`config.mk`:
```
export PLATFORM = ihp-sg13g2
export DESIGN_NAME = motor_arm_sequencer
export DESIGN_NICKNAME = d
export VERILOG_FILES = /design/src/rtl/motor_arm_sequencer.sv
export SDC_FILE = /design/constraint.sdc
export NUM_CORES = 1
export LEC_CHECK = 0
export BUFFER_PORTS_ARGS = -buffer_cell sg13g2_buf_4
export CELL_PAD_IN_SITES_DETAIL_PLACEMENT = 1
export CELL_PAD_IN_SITES_GLOBAL_PLACEMENT = 2
export CORE_UTILIZATION = 42
export CTS_CLUSTER_DIAMETER = 60
export CTS_CLUSTER_SIZE = 7
export DETAILED_ROUTE_END_ITERATION = 8
export PLACE_DENSITY = 0.95
export SYNTH_ARGS = -nofsm -noshare
export SYNTH_HDL_FRONTEND = slang
export SYNTH_SLANG_ARGS = --single-unit
export TNS_END_PERCENT = 10
```
`constraint.sdc`:
```
create_clock -name clk -period 4 [get_ports clk]
set_input_delay 0.4 -clock clk [delete_from_list [all_inputs] [get_ports clk]]
set_output_delay 0.4 -clock clk [all_outputs]
set_load 0.02 [all_outputs]
```
`src/rtl/motor_arm_sequencer.sv`:
```
// Motor throttle sequencer: latches command frames, gates throttle behind a timed
// arming sequence, slew-limits each motor per ESC frame and ramps down on command loss.
module motor_arm_sequencer #(
    parameter int ARM_FRAMES     = 100,
    parameter int TIMEOUT_FRAMES = 10,
    parameter int MAX_STEP       = 4
) (
    input  logic        clk,
    input  logic        reset,
    input  logic        cmd_valid,
    input  logic [31:0] cmd_data,
    input  logic        frame_tick,
    input  logic        arm_req,
    input  logic        kill,
    output logic [31:0] motor_out,
    output logic [1:0]  state,
    output logic        armed,
    output logic        cmd_ack
);

    typedef enum logic [1:0] {
        DISARMED = 2'b00,
        ARMING   = 2'b01,
        ARMED    = 2'b10,
        FAILSAFE = 2'b11
    } state_t;

    localparam int ARM_W = $clog2(ARM_FRAMES + 1);
    localparam int WD_W  = $clog2(TIMEOUT_FRAMES + 1);
    localparam logic [ARM_W-1:0] ARM_DONE = ARM_W'(ARM_FRAMES);
    localparam logic [WD_W-1:0]  WD_LIMIT = WD_W'(TIMEOUT_FRAMES);
    localparam logic [7:0]       STEP     = 8'(MAX_STEP);

    state_t           state_q, state_d;
    logic [31:0]      tgt_q;
    logic [ARM_W-1:0] arm_cnt_q, arm_cnt_d;
    logic [WD_W-1:0]  wd_q, wd_d;
    logic [31:0]      motor_d, slew_v, ramp_v;
    logic             disarm;

    function automatic logic [7:0] min_step(input logic [7:0] gap);
        return (gap < STEP) ? gap : STEP;
    endfunction

    // The step is bounded by the remaining gap, so the result can neither overshoot nor wrap.
    function automatic logic [7:0] slew_toward(input logic [7:0] cur, input logic [7:0] tgt);
        logic [7:0] res;
        res = cur;
        if (tgt > cur)
            res = cur + min_step(tgt - cur);
        else if (cur > tgt)
            res = cur - min_step(cur - tgt);
        return res;
    endfunction

    always_comb begin
        slew_v = '0;
        ramp_v = '0;
        for (int m = 0; m < 4; m++) begin
            slew_v[m*8 +: 8] = slew_toward(motor_out[m*8 +: 8], tgt_q[m*8 +: 8]);
            ramp_v[m*8 +: 8] = motor_out[m*8 +: 8] - min_step(motor_out[m*8 +: 8]);
        end
    end

    assign disarm = kill | ~arm_req;

    always_comb begin
        // NOTE: every signal driven here gets a default first, so no path can infer a latch.
        state_d   = state_q;
        arm_cnt_d = arm_cnt_q;
        wd_d      = wd_q;
        motor_d   = motor_out;
        unique case (state_q)
            DISARMED: begin
                motor_d   = '0;
                arm_cnt_d = '0;
                wd_d      = '0;
                if (!disarm && tgt_q == '0)
                    state_d = ARMING;
            end
            ARMING: begin
                motor_d = '0;
                wd_d    = '0;
                if (disarm || tgt_q != '0) begin
                    state_d   = DISARMED;
                    arm_cnt_d = '0;
                end else if (frame_tick) begin
                    if (arm_cnt_q >= ARM_DONE - 1'b1) begin
                        state_d   = ARMED;
                        arm_cnt_d = '0;
                    end else begin
                        arm_cnt_d = arm_cnt_q + 1'b1;
                    end
                end
            end
            ARMED: begin
                if (disarm) begin
                    state_d = DISARMED;
                    motor_d = '0;
                    wd_d    = '0;
                end else if (cmd_valid) begin
                    wd_d = '0;
                    if (frame_tick)
                        motor_d = slew_v;
                end else if (frame_tick) begin
                    // Expiry outranks the slew: the expiring tick leaves the outputs where they are.
                    if (wd_q >= WD_LIMIT - 1'b1) begin
                        wd_d    = WD_LIMIT;
                        state_d = FAILSAFE;
                    end else begin
                        wd_d    = wd_q + 1'b1;
                        motor_d = slew_v;
                    end
                end
            end
            FAILSAFE: begin
                if (disarm) begin
                    state_d = DISARMED;
                    motor_d = '0;
                    wd_d    = '0;
                end else if (frame_tick) begin
                    motor_d = ramp_v;
                end
            end
        endcase
    end

    // NOTE: sequential state uses non-blocking assignments so every register samples pre-edge values.
    always_ff @(posedge clk or negedge reset) begin
        if (!reset) begin
            state_q   <= DISARMED;
            tgt_q     <= '0;
            arm_cnt_q <= '0;
            wd_q      <= '0;
            motor_out <= '0;
            cmd_ack   <= 1'b0;
        end else begin
            state_q   <= state_d;
            arm_cnt_q <= arm_cnt_d;
            wd_q      <= wd_d;
            motor_out <= motor_d;
            cmd_ack   <= cmd_valid;
            if (cmd_valid)
                tgt_q <= cmd_data;
        end
    end

    assign state = state_q;
    assign armed = (state_q == ARMED);

endmodule

```
==> run summary, run 1 <==
Status = finished with violations
Failing checks = fanout limit
R2r worst-path depth = 12
H-tree Lvls = 4
Mapped Area = 0.01407 sq mm
Net Sw Frac = 20.15%
Clock Sinks = 78
I/O pin count = 74
Die area = 0.04754 sq mm
Register clock-pin slew on the reported worst setup and hold paths = 30 ps
Internal power = 1.783 mW
Filler instances = 2465
Pleak = 1071 nW
Max IR drop VDD = 4.745 mV
Final core occ = 46.11%
Simple-gate share of the synthesized area = 36.17%
Initial core utilization = 42.52%
CP Class = flop to flop
Number of distinct library cells after synthesis = 41
Cell row count = 48
Max clock buf depth = 2
First-pass GRT wire length = 57.21 mm
Reg2reg start = motor_out[17]
Later-pin clock latency in the skew report = 310 ps
Synthesis-to-finish area growth = 8.446%
Combinational family with the most area after synthesis = simple AND/OR/NAND/NOR gates
Vias in the first global route = 8384
CTS Buf Count = 17
Syn Inst Count = 1099
DP Wirelength = 28.46 mm
Drt first pass iters = 5
Leading area contributor after synthesis = dfrbpq_1
WL per Instance = 30.95 microns
Post-route setup slack = 1486 ps
WHS = 251.1 ps
Post-synthesis sequential area ratio = 27.16%
CP startpoint kind = flop
Post-CTS Setup Inserts = 0
Nets = 1207
PostCTS Resize Cnt = 0
Tap cells = 0
DR vias = 8297
Comb pwr share = 10.9%
Setup crit start = motor_out[17]
Chip Height = 218.0 microns
Max-Slew Margin vs Limit = 78.24%
Critical Path Sink = motor_out[21]
Yosys top cell area share = 27.16%
PwrDens = 146.4 mW/mm^2
CTS tree = done
YS warnings = 1
Xor/xnor share of the synthesized area = 2.373%
Pre-CTS setup slack = 1528 ps
Register bit count reported by yosys = 78
Max frequency = 0.3977 GHz
Vias per cell = 7.098
Critical path endpoint category = flop
GRT overflow = 0
RePlAce Congestion = 0.4860
R2R Setup Slk = 1490 ps
Min Tclk post-route = 2514 ps
Count of final setup violators = 0
Synth Area per Inst = 12.80 sq um
All-Layer GR Usage = 10.16%
# diodes = 0
Layout cell share with drive strength beyond 1 = 11.21%
Final period utilization = 62.86%
Iteration-0 DRC Markers = 570
Largest net degree at the start of global routing = 17
CP Max Fanout = 7
Net Switching = 0.4501 mW
Setup tns final = 0 ps
Worst-margin pin slew = 545.6 ps
Area fraction in compound gates after synthesis = 19.66%
Mux share of post-synthesis cell area = 3.882%
Cell count after placement = 1150
Syn nets = 1137
Area contributors post-synth = dfrbpq_1 (27%), o21ai_1 (8.3%), nand2_1 (5.2%), nor2_1 (4.4%), a21oi_1 (3.8%)
CTS root buffer = buf_8
R2R Path End = motor_out[21]
Die X = 218.0 microns
PortBufs = 73
Worst Hold Class = input port to flop
Initial antenna violation count = 0
Final instance count without filler cells = 1169
RSZ-0062 raised after global routing = false
Pins over their fanout limit = 1
Total wire length = 36.18 mm
Max-slew violations = 0
DR DRC count = 0
Critical path arrival = 2710 ps
Crit path required time = 4190 ps
Final Hold Viols = 0
Clock power share = 38.9%
Antenna violation net count after detailed routing = 0
Core Area = 0.03309 sq mm
Max_cap viols = 0
Flop pwr share = 50.2%
Final Skew = 23.72 ps
Hold buffer count at cts = 0
## registers in the layout, indices dropped and copies added (netlist names)
name and flops:
tgt_q 32, wd_q 4, cmd_ack 1, state 2, arm_cnt_q 7, motor_out 32
## synthesized netlist by cell type
master and n:
buf_2 24, and3_1 7, a21o_1 18, nand3_1 58, inv_1 46, mux2_2 1
nor2b_1 26, and3_2 1, a221oi_1 27, nor2_2 3, a21oi_2 9, nor4_1 35
or4_1 16, xor2_1 9, xnor2_1 14, mux2_1 29, inv_2 2, or3_1 9
nand4_1 35, nand2b_2 2, nor3_2 3, buf_1 41, nand2_2 2, or2_1 13
dfrbpq_1 78, and2_1 33, nor3_1 36, nor2b_2 9, and4_1 6, nor4_2 6
inv_4 2, nand2b_1 49, a21oi_1 59, nand3b_1 9, o21ai_1 128, nor2_1 86
a22oi_1 28, buf_4 23, buf_8 16, a21o_2 1, nand2_1 100
## cell usage in the layout, fill, tap and decap left out, types with 13 or more instances in the layout
cell type,count
a22oi_1,28
o21ai_1,128
dfrbpq_1,78
xnor2_1,14
nand2b_1,49
or2_1,13
and2_1,33
buf_1,82
a221oi_1,27
mux2_1,29
a21oi_1,59
buf_16,16
nor3_1,36
nand3_1,58
inv_1,48
buf_4,73
a21o_1,18
nor2b_1,26
nand4_1,35
nor2_1,86
or4_1,16
nor4_1,35
nand2_1,100
## final cells by class
cell class | count | area, sq um | area share (%)
Clock inverter | 2 | 10.89 | 0.07134
Timing Repair Buffer | 155 | 1655 | 10.84
Multi-Input combinational cell | 867 | 8736 | 57.25
Inverter | 50 | 286.7 | 1.879
Sequential cell | 78 | 3821 | 25.04
Clock buffer | 17 | 749.3 | 4.911
## how the worst min path moves through the flow
| stage | slack, ps | from | cells past startpoint | endpoint |
|---|---|---|---|---|
| after floorplan | 260 | arm_cnt_q[6] | 2 | arm_cnt_q[6] |
| after global placement | 270 | arm_cnt_q[6] | 2 | arm_cnt_q[6] |
| after detailed placement | 280 | arm_cnt_q[6] | 2 | arm_cnt_q[6] |
| after CTS | 230 | cmd_data[17] | 3 | tgt_q[17] |
| after global routing | 200 | cmd_data[3] | 3 | tgt_q[3] |
| final | 250 | cmd_data[6] | 3 | tgt_q[6] |
## power by group through the flow
| stage | combinational, mW | sequential, mW | clock (mW) |
|---|---|---|---|
| after floorplan | 0.197 | 1.10 | 0 |
| after global placement | 0.234 | 1.13 | 0 |
| after detailed placement | 0.239 | 1.13 | 0 |
| after CTS | 0.241 | 1.12 | 0.881 |
| after global routing | 0.269 | 1.13 | 0.913 |
| final | 0.244 | 1.12 | 0.869 |
## through the flow
stage | area (sq um) | power (mW)
floorplan | 14070 | 1.301
global placement | 14500 | 1.364
detailed placement | 14500 | 1.370
CTS | 15260 | 2.244
global route | 15260 | 2.308
finish | 15260 | 2.234
## cells by family (layout without fill, tap and decap cells)
| group | Yosys count | count (layout) |
|---|---|---|
| xor gates and xnor gates | 23 | 23 |
| AOI/OAI and AO/OA | 270 | 270 |
| muxes | 30 | 30 |
| buffers and inverters | 154 | 224 |
| and+or+nand+nor | 544 | 544 |
| DFF | 78 | 78 |
## layer usage
metal	vias to the layer above	wire length, microns	track usage, %
Metal1	4096	-	-
Metal2	3953	18980	25.82
Metal3	245	15710	15.65
Metal4	3	1482	0.2778
Metal5	-	9	0
## critical path, cell delays in order, from the launching register on
cell	delay (ps)
dfrbpq_1	200
buf_1	180
nand3b_1	250
and3_1	160
a21oi_2	90
a22oi_1	180
o21ai_1	130
nand4_1	250
a22oi_1	330
and3_2	250
a221oi_1	110
or4_1	230
nand3_1	40
(Power assumes the default switching activity.)
==> inputs of run 2 (changes only) <==
- CORE_UTILIZATION: 42 -> 39
- PLACE_DENSITY: 0.95 -> 0.91
- clock period: 4 -> 2.6 ns (I/O delays scaled with it)
==> run 2 against run 1 <==
Net effect: the flow still finishes with violations (fanout limit); critical path depth is 1 lower; sequential share of layout area is 0.14 points lower; worst setup slack worse by 1300 ps; die area is 6.4% higher; global-route usage is 0.74 points lower; first-iteration DRC count is 17% lower; clock skew is 17 ps lower; count of clock-buffer cells in the layout stayed put; wire length is 0.58% lower; hold slack worse by 130 ps.
==> run summary, run 2 (same netlist as run 1, synthesis figures left out) <==
Status = finished with violations
Failing checks = fanout limit
Final period utilization = 92.43%
Setup tns final = 0 ps
RSZ-0062 raised after global routing = false
Die X = 224.9 microns
Worst-margin pin slew = 441.2 ps
All-Layer GR Usage = 9.417%
Most frequent cells in the layout = o21ai_1 (128), nand2_1 (100), buf_1 (90)
Max frequency = 0.4161 GHz
CTS tree = done
Critical path endpoint category = flop
Hold wc startpoint = cmd_data[26]
Later-pin clock latency in the skew report = 300 ps
Max-slew violations = 0
CP startpoint kind = flop
Net Sw Frac = 19.70%
Vias per cell = 6.948
R2R Setup Slk = 200 ps
DR DRC count = 0
Nets = 1218
Clock Sinks = 78
Layout cell share with drive strength beyond 1 = 11.36%
Vias in the first global route = 8514
Iteration-0 DRC Markers = 475
Max IR drop VDD = 9.449 mV
Endpoint, Worst Hold = tgt_q[26]
Crit path top cell by count = a221oi_1
Pins over their fanout limit = 1
Initial core utilization = 40.07%
DR vias = 8199
Post-CTS Setup Inserts = 0
Core Area = 0.03512 sq mm
RePlAce Congestion = 0.4898
# diodes = 0
Flop pwr share = 50.4%
Reg2reg start = motor_out[25]
CP Max Fanout = 5
Hold buffer count at cts = 0
Max_cap viols = 0
Total Power = 3.420 mW
Crit path max-delay cell type = a221oi_1
GRT overflow = 0
Cell row count = 49
Most common library cell in the layout ignoring fill and taps = o21ai_1
Largest net degree at the start of global routing = 17
PortBufs = 73
Worst Hold Class = input port to flop
H-tree Lvls = 4
Max incr delay on CP = 400 ps
WL per Instance = 30.49 microns
CP Class = flop to flop
Hold path depth = 3
PwrDens = 222.9 mW/mm^2
Cell count after placement = 1158
Net Switching = 0.6738 mW
Max-Slew Margin vs Limit = 82.40%
Comb pwr share = 11.0%
CTS root buffer = buf_8
Chip Height = 224.9 microns
First-pass GRT wire length = 56.74 mm
Final Skew = 7.194 ps
Max clock buf depth = 2
Cell Chain, Critical Path = nand2b_2, a221oi_1, o21ai_1, a21oi_2, xnor2_1, a221oi_1, nor3_2, a221oi_1, nand3_1, and4_1, or3_1
Tap cells = 0
Biggest regs = motor_out (32), tgt_q (32), arm_cnt_q (7)
Min Tclk post-route = 2403 ps
Count of final setup violators = 0
Crit path required time = 2780 ps
PostCTS Resize Cnt = 0
Final Hold Viols = 0
Pleak = 1196 nW
DP Wirelength = 29.10 mm
Total wire length = 35.97 mm
Die area = 0.05060 sq mm
Initial antenna violation count = 0
R2r worst-path depth = 11
Clock power share = 38.7%
CTS Buf Count = 17
Final instance count without filler cells = 1180
Drt first pass iters = 5
Synthesis-to-finish area growth = 9.052%
I/O pin count = 74
Antenna violation net count after detailed routing = 0
Internal power = 2.745 mW
R2R Path End = motor_out[30]
Register clock-pin slew on the reported worst setup and hold paths = 30 ps
Critical path arrival = 2590 ps
## run 2: cell count changes in the layout (fill, tap and decap cells not counted), sizes merged
| cell | previous run | this run |
|---|---|---|
| buf | 172 | 183 |
## run 2: worst max path at each step
stage / startpoint / to
2_1_floorplan: motor_out[1] / motor_out[5]
3_3_place_gp: motor_out[17] / motor_out[21]
3_5_place_dp: motor_out[17] / motor_out[21]
4_1_cts: motor_out[17] / motor_out[21]
5_1_grt: motor_out[17] / motor_out[21]
6_report: motor_out[25] / motor_out[30]
## run 2: cell type report
type,count,area [sq um]
Fill cell,2616,19770
Inverter,50,286.7
Clock inverter,2,10.89
Sequential cell,78,3821
Timing Repair Buffer,166,1740
Multi-Input combinational cell,867,8736
Clock buffer,17,749.3
## run 2: critical path, delay by kind of cell (launching register included)
| kind | cells | cell delay (ps) |
|---|---|---|
| flops | 1 | 220 |
| compound gates | 5 | 1240 |
| simple gates | 5 | 740 |
| xor+xnor | 1 | 90 |
## run 2: power by group through the flow
stage                     Combinational (mW)  Sequential, mW  Clock, mW
final                                  0.375            1.72       1.32
after global routing                   0.414            1.73       1.39
after CTS                              0.372            1.72       1.34
after detailed placement               0.370            1.74          0
after global placement                 0.362            1.74          0
after floorplan                        0.303            1.70          0
## run 2: per-stage QoR
step                      hold slack (ps)  setup WS, ps  util (%)  area, sq um
after global routing                99.23         39.59     43.69        15340
after floorplan                     261.4         612.5         -        14070
after global placement              275.3         215.8     41.47        14560
after detailed placement            277.7         130.5     41.47        14560
final                               121.3         196.9     43.69        15340
after CTS                           95.42         108.1     43.63        15320
## run 2: metal layers
metal	track usage, %	wire length [microns]
Metal2	23.23	18780
Metal3	15.07	15960
Metal4	0.2417	1237
Metal5	0	0
==> inputs of run 3 (changes only) <==
- clock period: 2.6 -> 2.5 ns (I/O delays scaled with it)
==> run 3 against run 2 <==
Net effect: the run still ends with fanout limit unresolved; combinational power rose by 5.3%; sequential share of layout area decreased by 0.11 points; hold slack worse by 40 ps; global-route usage rose by 0.10 points; non-clock buffer count rose by 7; count of clock-buffer cells in the layout unchanged; largest power group unchanged.
==> run summary, run 3 (same netlist as run 1, synthesis figures left out) <==
Hold wc startpoint = cmd_valid
DR DRC count = 0
Post-route setup slack = 111.0 ps
Vias per cell = 6.861
Chip Height = 224.9 microns
Drt first pass iters = 5
I/O pin count = 74
CTS tree = done
Max clock buf depth = 2
H-tree Lvls = 4
Nets = 1225
Most common library cell in the layout ignoring fill and taps = o21ai_1
Pleak = 1193 nW
PwrDens = 232.5 mW/mm^2
Multi-input logic area = 0.008749 sq mm
Largest net degree at the start of global routing = 17
Antenna violation net count after detailed routing = 0
PortBufs = 73
Max frequency = 0.4186 GHz
Die area = 0.05060 sq mm
Final Skew = 8.790 ps
Max_cap viols = 0
Final period utilization = 95.56%
Area post-placement = 0.01462 sq mm
Die X = 224.9 microns
Vias in the first global route = 8493
Hold path depth = 1
DP Wirelength = 29.41 mm
Final Hold Viols = 0
Core Area = 0.03512 sq mm
Filler instances = 2598
CP Class = flop to flop
Layout Cell Area excl Fill = 0.01541 sq mm
Synthesis-to-finish area growth = 9.529%
Pre-CTS setup slack = 118.6 ps
Worst Hold Class = input port to flop
CP startpoint kind = flop
Endpoint, Worst Hold = cmd_ack
Layout cell share with drive strength beyond 1 = 11.71%
All-Layer GR Usage = 9.518%
Total wire length = 36.68 mm
Critical path endpoint category = flop
R2R Path End = motor_out[30]
Later-pin clock latency in the skew report = 300 ps
Crit path required time = 2680 ps
Max-slew violations = 0
R2R Setup Slk = 110 ps
Max-Slew Margin vs Limit = 78.66%
Register clock-pin slew on the reported worst setup and hold paths = 30 ps
Count of final setup violators = 0
Biggest regs = motor_out (32), tgt_q (32), arm_cnt_q (7)
GRT overflow = 0
Initial antenna violation count = 0
RSZ-0062 raised after global routing = true
Final core occ = 43.89%
Clock Sinks = 78
Reg2reg start = motor_out[25]
Failing checks = fanout limit
# diodes = 0
WL per Instance = 30.90 microns
CTS root buffer = buf_8
R2r worst-path depth = 11
Tap cells = 0
CP Max Fanout = 5
Critical path arrival = 2570 ps
Initial core utilization = 40.07%
Cell row count = 49
CTS Buf Count = 17
Min Tclk post-route = 2389 ps
Flip-flop and latch area = 0.003821 sq mm
First-pass GRT wire length = 57.03 mm
DR vias = 8144
Iteration-0 DRC Markers = 477
Status = finished with violations
RePlAce Congestion = 0.4965
Pins over their fanout limit = 1
Max IR drop VDD = 4.667 mV
Worst-margin pin slew = 535.1 ps
Most frequent cells in the layout = o21ai_1 (128), nand2_1 (99), buf_1 (95)
run 3: changes by cell type in the layout (fill, tap and decap cells not counted):
cell and delta:
nor2b_1 -1, nand2b_2 +1, nand2b_1 -1, nor2b_2 +1, buf_2 +2, nand2_2 +1, nand2_1 -1, buf_1 +5
run 3: cell type report:
class / count / share of cell area (%)
Inverter: 50 / 1.860
Clock inverter: 2 / 0.07064
Sequential cell: 78 / 24.79
Clock buffer: 17 / 4.862
Multi-Input combinational cell: 867 / 56.77
Timing Repair Buffer: 173 / 11.64
run 3: worst max-delay path: stages, from the launching register on:
cell and delay, ps:
dfrbpq_1 230, nand2b_2 170, a221oi_1 250, o21ai_1 140, a21oi_2 160, xnor2_1 90
a221oi_1 290, nor3_2 140, a221oi_1 320, nand3_1 210, and4_1 140, or3_1 140
run 3: worst max-delay path by stage:
| stage | startpoint | endpoint | slack (ps) | cells past startpoint |
|---|---|---|---|---|
| 2_1_floorplan | motor_out[1] | motor_out[5] | 510 | 13 |
| 3_3_place_gp | motor_out[16] | motor_out[21] | 130 | 11 |
| 3_5_place_dp | motor_out[16] | motor_out[21] | 120 | 11 |
| 4_1_cts | motor_out[25] | motor_out[30] | 110 | 11 |
| 5_1_grt | motor_out[25] | motor_out[30] | -80 | 11 |
| 6_report | motor_out[25] | motor_out[30] | 110 | 11 |
run 3: through the flow:
| step | instances | TNS (ps) | hold WS [ps] | power, mW |
|---|---|---|---|---|
| after floorplan | 1099 | 0 | 261.4 | 2.082 |
| after global placement | 1166 | 0 | 280.2 | 2.186 |
| after detailed placement | 1166 | 0 | 280.4 | 2.196 |
| after CTS | 1185 | 0 | 48.02 | 3.591 |
| after global routing | 1187 | -143.3 | 59.95 | 3.691 |
| final | 1187 | 0 | 81.75 | 3.584 |
run 3: repair_timing:
action,CTS,global route
setup endpoints to repair,0,9
hold buffers,0,0
gates resized for setup,0,4
setup buffers,0,2
endpoints found under the hold margin,0,0
run 3: layer usage:
layer / wire length (microns) / vias up / track usage, %
Metal4: 934 / 0 / 0.1295
Metal1: - / 4138 / -
Metal5: 0 / - / 0
Metal2: 19340 / 3872 / 23.75
Metal3: 16400 / 134 / 15.10
run 3: where the power goes:
group / switching [mW] / internal [mW]
clock: 0.436 / 0.960
combinational: 0.233 / 0.162
sequential: 0.0579 / 1.73
total: 0.727 / 2.86
